--- src/rtl/regfile_write_decode_pkg.sv ---
// Shared constants for the general-purpose register file.
// Widths, register count and well-known register numbers.
package regfile_write_decode_pkg;

  localparam int DATA_W   = 32;
  localparam int ADDR_W   = 5;
  localparam int NUM_REGS = 32;

  localparam logic [4:0] REG_ZERO = 5'd0;
  localparam logic [4:0] REG_SP   = 5'd29;
  localparam logic [4:0] REG_RA   = 5'd31;

endpackage

--- src/rtl/regfile_write_decode_dec_onehot.sv ---
// Enable-gated address-to-one-hot decoder for register write strobes.
// Bit 0 can be forced low so the zero register never sees a strobe.
module dec_onehot #(
  parameter int ADDR_W  = 5,
  parameter bit ZERO_HW = 1'b1
) (
  input  logic                   i_en,
  input  logic [ADDR_W-1:0]      i_addr,
  output logic [(1<<ADDR_W)-1:0] o_onehot
);

  always_comb begin
    o_onehot = '0;
    if (i_en) begin
      o_onehot[i_addr] = 1'b1;
    end
    if (ZERO_HW) begin
      o_onehot[0] = 1'b0;
    end
  end

endmodule

--- src/rtl/regfile_write_decode.sv ---
// 32 x 32 register file: one-hot decoded write port from WB,
// two combinational read ports for ID with optional write-through.
module regfile_write_decode #(
  parameter int DATA_W = regfile_write_decode_pkg::DATA_W,
  parameter int ADDR_W = regfile_write_decode_pkg::ADDR_W,
  parameter int BYPASS = 1
) (
  input  logic                   clk,
  input  logic                   reset_n,
  input  logic                   i_we,
  input  logic [ADDR_W-1:0]      i_waddr,
  input  logic [DATA_W-1:0]      i_wdata,
  input  logic [ADDR_W-1:0]      i_raddr1,
  input  logic [ADDR_W-1:0]      i_raddr2,
  output logic [DATA_W-1:0]      o_rdata1,
  output logic [DATA_W-1:0]      o_rdata2,
  output logic [(1<<ADDR_W)-1:0] o_we_onehot
);

  import regfile_write_decode_pkg::*;

  localparam int NREGS = 1 << ADDR_W;

  logic [DATA_W-1:0] regs_q [NREGS];
  logic [DATA_W-1:0] regs_d [NREGS];
  logic              wr_live;
  logic              hit1;
  logic              hit2;

  dec_onehot #(
    .ADDR_W  (ADDR_W),
    .ZERO_HW (1'b1)
  ) u_dec (
    .i_en     (i_we),
    .i_addr   (i_waddr),
    .o_onehot (o_we_onehot)
  );

  always_comb begin
    for (int k = 0; k < NREGS; k++) begin
      regs_d[k] = regs_q[k];
      if (o_we_onehot[k]) begin
        regs_d[k] = i_wdata;
      end
    end
    regs_d[0] = '0;
  end

  always_ff @(posedge clk or negedge reset_n) begin
    if (!reset_n) begin
      for (int k = 0; k < NREGS; k++) begin
        regs_q[k] <= '0;
      end
    end else begin
      for (int k = 0; k < NREGS; k++) begin
        regs_q[k] <= regs_d[k];
      end
    end
  end

  // Forwarding is suppressed in reset so reads stay zero there.
  assign wr_live = reset_n && i_we
                && (i_waddr != ADDR_W'(REG_ZERO));
  assign hit1 = (BYPASS != 0) && wr_live
             && (i_raddr1 == i_waddr);
  assign hit2 = (BYPASS != 0) && wr_live
             && (i_raddr2 == i_waddr);

  always_comb begin
    o_rdata1 = regs_q[i_raddr1];
    o_rdata2 = regs_q[i_raddr2];
    if (hit1) begin
      o_rdata1 = i_wdata;
    end
    if (hit2) begin
      o_rdata2 = i_wdata;
    end
  end

endmodule

--- config.mk ---
export PLATFORM = ihp-sg13g2
export DESIGN_NAME = regfile_write_decode
export DESIGN_NICKNAME = d
export VERILOG_FILES = /design/src/rtl/regfile_write_decode_pkg.sv /design/src/rtl/regfile_write_decode_dec_onehot.sv /design/src/rtl/regfile_write_decode.sv
export SDC_FILE = /design/constraint.sdc
export NUM_CORES = 2
export LEC_CHECK = 0
export BUFFER_PORTS_ARGS = -buffer_cell sg13g2_buf_2
export CAP_MARGIN = 20
export CORE_MARGIN = 24
export CORE_UTILIZATION = 65
export CTS_BUF_LIST = sg13g2_buf_2
export DETAILED_ROUTE_END_ITERATION = 6
export PLACE_DENSITY = 0.9
export SYNTH_ARGS = -nofsm -noshare
export SYNTH_HDL_FRONTEND = slang
export SYNTH_SLANG_ARGS = --single-unit
--- constraint.sdc ---
create_clock -name clk -period 2.9 [get_ports clk]
set_input_delay 0.435 -clock clk [delete_from_list [all_inputs] [get_ports clk]]
set_output_delay 0.435 -clock clk [all_outputs]
set_load 0.05 [all_outputs]
; Word level (Yosys, flattened, before mapping)
; Index checks and enable logic that the tools add are counted.
; Widths: inputs -> output; s select.
[totals]
ff_bits = 992
latchBits = 0
mem_bits_rw = 0
mem_bits_ro = 0
inputBits = 50
out_inout_bits = 96
word_cells = 56
n_memories = 0
[op_classes]
addsub = 0
mul = 0
n_div = 0
n_lt_le_gt_ge = 4
n_eq_ne = 2
n_shift = 0
mux = 11
bitwise = 2
reduce_logical = 6
[op_table]
columns = cell, n
row1 = $bmux 32 s5, 2
row2 = $mux 32, 7
row3 = $ge 6x6->1 const B, 2
row4 = $not 5->6, 2
row5 = $eq 5x5->1, 2
row6 = $lt 5x6->1 const B, 1
row7 = $demux 1 s5, 1
row8 = $ge 5x1->1 const B, 1
row9 = $logic_and 1x1->1, 5
row10 = $reduce_bool 5->1, 1
row11 = $mux 1, 1

; Logic depth before layout (Yosys ltp)
[logic_depth]
ltp_word = 5
mapped_depth = 10
ltp_nobuf = 6

; Modules after synthesis
; From an unflattened synthesis, not the netlist that was laid out.
[unflattened]
hier_cells = 4028
area_unflattened_um2 = 100293.7
[by_module_without_submodules]
columns = mod, n_inst, cells_each, area_each_um2, seq_area_each_um2
row1 = regfile_write_decode, 1, 3980, 99794.8, 48596.9
row2 = dec_onehot, 1, 48, 499.0, 0.0

; Least setup slack after synthesis
; OpenSTA, ideal clock, no wires.
[synth_timing]
path_kind = input -> output
start = input i_raddr2[2]
end = output o_rdata2[20]
arrival_ps = 1666
required_time_ps = 2465
path_slack_ps = 799
stages = 8
n_path_buf = 4
path_cell_list = buf_8 > buf_16 > buf_8 > buf_8 > mux4_1 > nand3b_1 > nand3_1 > a221oi_1
[synth_via]
elab_chain_cells = 5
word_cells_on_any_way = 7
cone_classes = eq/ne: 1 / mux: 4 / bitwise: 1 / reduce/logical: 1
[synth_rtl]
columns = element, line_no
row1 = start: declaration, regfile_write_decode.sv:14  ; input logic [ADDR_W-1:0] i_raddr2,
row2 = $not 5->6 (implied by the code), regfile_write_decode.sv:71  ; o_rdata2 = regs_q[i_raddr2];
row3 = $bmux 32 s5, regfile_write_decode.sv:71
row4 = $mux 32 (implied by the code) (2 in a row), regfile_write_decode.sv:71
row5 = $mux 32 *, regfile_write_decode.sv:75  ; if (hit2) begin
row6 = end: declaration, regfile_write_decode.sv:16  ; output logic [DATA_W-1:0] o_rdata2,
; Mark *: on every way between the ends. The rest lies on a longest branch, timed or not. The select of a mux whose other input is x is not followed.

; Final worst setup path
[layout_timing]
start = input i_raddr1[1]
end = output o_rdata1[23]
[layout_via]
elab_chain_cells = 5
word_cells_on_any_way = 7
cone_classes = eq/ne: 1 / mux: 4 / bitwise: 1 / reduce/logical: 1
[layout_rtl]
columns = element, line_no
row1 = start: declaration, regfile_write_decode.sv:13  ; input logic [ADDR_W-1:0] i_raddr1,
row2 = $not 5->6 (implied by the code), regfile_write_decode.sv:70  ; o_rdata1 = regs_q[i_raddr1];
row3 = $bmux 32 s5, regfile_write_decode.sv:70
row4 = $mux 32 (implied by the code) (2 in a row), regfile_write_decode.sv:70
row5 = $mux 32 *, regfile_write_decode.sv:72  ; if (hit1) begin
row6 = end: declaration, regfile_write_decode.sv:15  ; output logic [DATA_W-1:0] o_rdata1,
; Marked as above.

==> impl_metrics.json <==
{
  "port_buffers": 144,
  "synth_seq_cells": 992,
  "tap_cells": 0,
  "rsz0062_at_grt": "no",
  "crit_required_ns": 2.47,
  "holdPathStages": 3,
  "num_io_pins": 146,
  "synthesis.nets": 4208,
  "ys_types": 38,
  "reg_top3": "regs_q (992)",
  "yosysSeqAreaShare_pct": 47.9,
  "cpLargestDelayFamily": "buffers and inverters",
  "clk_pin_slew_ns": 0.06,
  "critPathMostFrequentCell": "buf_2",
  "period_share_pct": 98.3,
  "cts_buffers": 272,
  "first_pass_iters": 5,
  "grt_pass1_wl_mm": 368,
  "metal2Wirelength_mm": 111,
  "hold_viol_final": 0,
  "peakVddDrop_mv": 3.64,
  "wl_metal3_mm": 118,
  "period_needed_ns": 2.85,
  "worstRegToRegCells": 2,
  "cp_max_fo": 8,
  "clock_latency_ns": 0.75,
  "p_leak_nw": 3730,
  "crit_arrival_ns": 2.42,
  "tightest_slew_ns": 0.676,
  "vias": 42781,
  "grtUsageTotal_pct": 16.6,
  "cts_root_buffer": "buf_2",
  "dr.first_iter.drc_count": 4299,
  "top_register": "regs_q",
  "avgSynthCellArea_sq_um": 24.4,
  "endpoint_kind": "output port",
  "viasPerCell": 8.37,
  "syn_area_sq_um": 102000,
  "max_freq_mhz": 351,
  "largest_register_ffs": 992,
  "yosysWarnings": 1,
  "holdCritPathClass": "in -> reg",
  "antenna_found_initial": 2,
  "setup_viol": 0,
  "syn_to_final_growth_pct": 5.56,
  "fp.dieH_um": 443,
  "ys.flop_type": "dfrbpq_1",
  "status": "finished, violations left",
  "cts_sinks": 992,
  "finalMaxSlewViolations": 0,
  "die_area_sq_um": 196000,
  "fillers": 6047,
  "crit_buf_inv": 4,
  "cp_slowest_cell": "nor2b_1",
  "drtAntennaViolNets": 0,
  "timing.rr.end": "regs_q[766]",
  "tns_ns": 0,
  "chipWidth_um": 443,
  "wl_mm": 260,
  "rows": 103,
  "cts_buffer_depth": 4,
  "core_area_sq_um": 154000,
  "drv_fanout": 1,
  "r2r-start": "regs_q[766]",
  "cp_cell_sequence": "buf_2, buf_2, nor2b_1, buf_4, nand2_1, nand4_1, nand2_1, o21ai_1, buf_2",
  "wl_metal4_mm": 27.2,
  "grt_pass1_vias": 41474,
  "max-slew-margin-rel_pct": 73.1,
  "synthCells": 4158,
  "grt_max_degree": 17,
  "power_density_nw_per_um2": 322,
  "crit_type": "in -> out",
  "post_drt_wl_per_cell_um": 50.9,
  "finish.net_count": 5047,
  "skew_ns": 0,
  "start_util_pct": 66.0,
  "post-cts-setup-buffers": 0,
  "slowest_delay_ns": 0.54,
  "hold_end": "regs_q[236]",
  "diodes": 0,
  "gp_congestion": 0.573,
  "violations": "max-fanout violations",
  "regToRegSetupSlack_ns": 2.40,
  "htreeDepth": 5,
  "drc": 0,
  "dp_hpwl_mm": 198,
  "cts_tree": "built",
  "maxCapViolCount": 0,
  "layout-drive-gt1-share_pct": 13.8,
  "grt_overflow": 0,
  "critPathLaunchType": "primary input",
  "fin_util_pct": 69.7,
  "worstHoldStart": "i_wdata[12]"
}
-- synth_stat cells, types with 17 or more instances --
cell type	count	area share, %
nor2b_1	66	0.59
a22oi_1	127	1.4
nand2_1	109	0.78
buf_2	109	0.97
mux2_1	1162	21
inv_1	17	0.091
mux4_1	360	14
nor4_1	27	0.29
buf_4	118	1.7
o21ai_1	148	1.3
a221oi_1	119	1.7
nand4_1	23	0.25
nand3_1	50	0.45
nor3_1	41	0.37
dfrbpq_1	992	48
buf_1	155	1.1
nor2_1	93	0.66
and2_1	27	0.24
nand2b_1	128	1.1
a21oi_1	66	0.59
buf_8	136	3.2
or2_1	23	0.21
-- report_power, final --
group,switching (mW),internal [mW]
sequential,1.48,21.8
clock,3.57,1.98
combinational,2.48,3.21
total,7.53,27.0
-- placed cells by master, fill, tap and decap left out, types with 5 or more instances in the layout --
master / instances
xnor2_1: 7
nand4_1: 23
nor3_1: 41
a21o_1: 10
mux4_1: 360
nand3b_1: 10
nand2_1: 109
inv_1: 117
a21oi_1: 66
a221oi_1: 119
and3_1: 5
dfrbpq_1: 992
inv_2: 15
mux2_1: 1162
nor2_1: 93
buf_1: 657
o21ai_1: 148
dlygate4sd3_1: 30
nand3_1: 50
buf_2: 587
or2_1: 23
and2_1: 27
a22oi_1: 127
nand2b_1: 128
nor2b_1: 66
buf_4: 47
buf_8: 38
nor4_1: 27
nand2b_2: 5
-- layer usage --
layer	part of all wire, %	global-route usage (%)	up-vias
Metal1	-	-	18505
Metal2	43	37.1	20787
Metal3	46	27.4	3267
Metal4	10	2.39	222
Metal5	1.2	0.455	-
-- area by class of cell --
class / instances / area (sq um) / area share (%)
clock buffer: 273 / 2480 / 2.31
clock inverter: 114 / 653 / 0.609
inverter: 20 / 114 / 0.107
multi-input combinational: 2623 / 45600 / 42.6
sequential: 992 / 48600 / 45.3
tie: 1 / 7.26 / 0.00677
timing repair buffer: 1087 / 9730 / 9.08
-- worst min-delay path: stages --
cell and delay [ns]:
buf_2 0.14, buf_1 0.17, mux2_1 0.14
-- logic make-up after synthesis --
family | Yosys count | share of synthesized area [%]
DFF | 992 | 47.9
muxes | 1522 | 34.3
AOI/OAI and AO/OA | 471 | 5.11
and+or+nand+nor | 620 | 5.39
xor gates and xnor gates | 10 | 0.143
other | 1 | 0.00715
buffers and inverters | 542 | 7.22
-- through the flow --
stage | cell area [sq um] | std cells | hold WS, ns | power (mW) | setup slack [ns]
final | 107000 | 5110 | 0.149 | 34.5 | 0.0495
after global routing | 107000 | 5110 | 0.00362 | 35.3 | 0.0273
after CTS | 107000 | 5104 | 0.0173 | 34.1 | 0.0694
after detailed placement | 104000 | 4693 | 0.293 | 29.0 | 0.0958
after global placement | 104000 | 4693 | 0.282 | 28.7 | 0.124
after floorplan | 102000 | 4158 | 0.270 | 27.2 | 0.799
-- how the worst max path moves through the flow --
stage	from	end	cells past startpoint
after floorplan	i_raddr2[2]	o_rdata2[20]	8
after global placement	i_raddr1[1]	o_rdata1[23]	9
after detailed placement	i_raddr1[0]	o_rdata1[12]	10
after CTS	i_raddr1[0]	o_rdata1[12]	10
after global routing	i_raddr1[1]	o_rdata1[23]	9
final	i_raddr1[1]	o_rdata1[23]	9
-- timing repair --
action,in CTS,in global routing
gates resized for setup,0,1
setup endpoints to repair,0,1
hold endpoints to repair,106,41
hold buffers,24,6
Power figures use the tool's default switching activity.
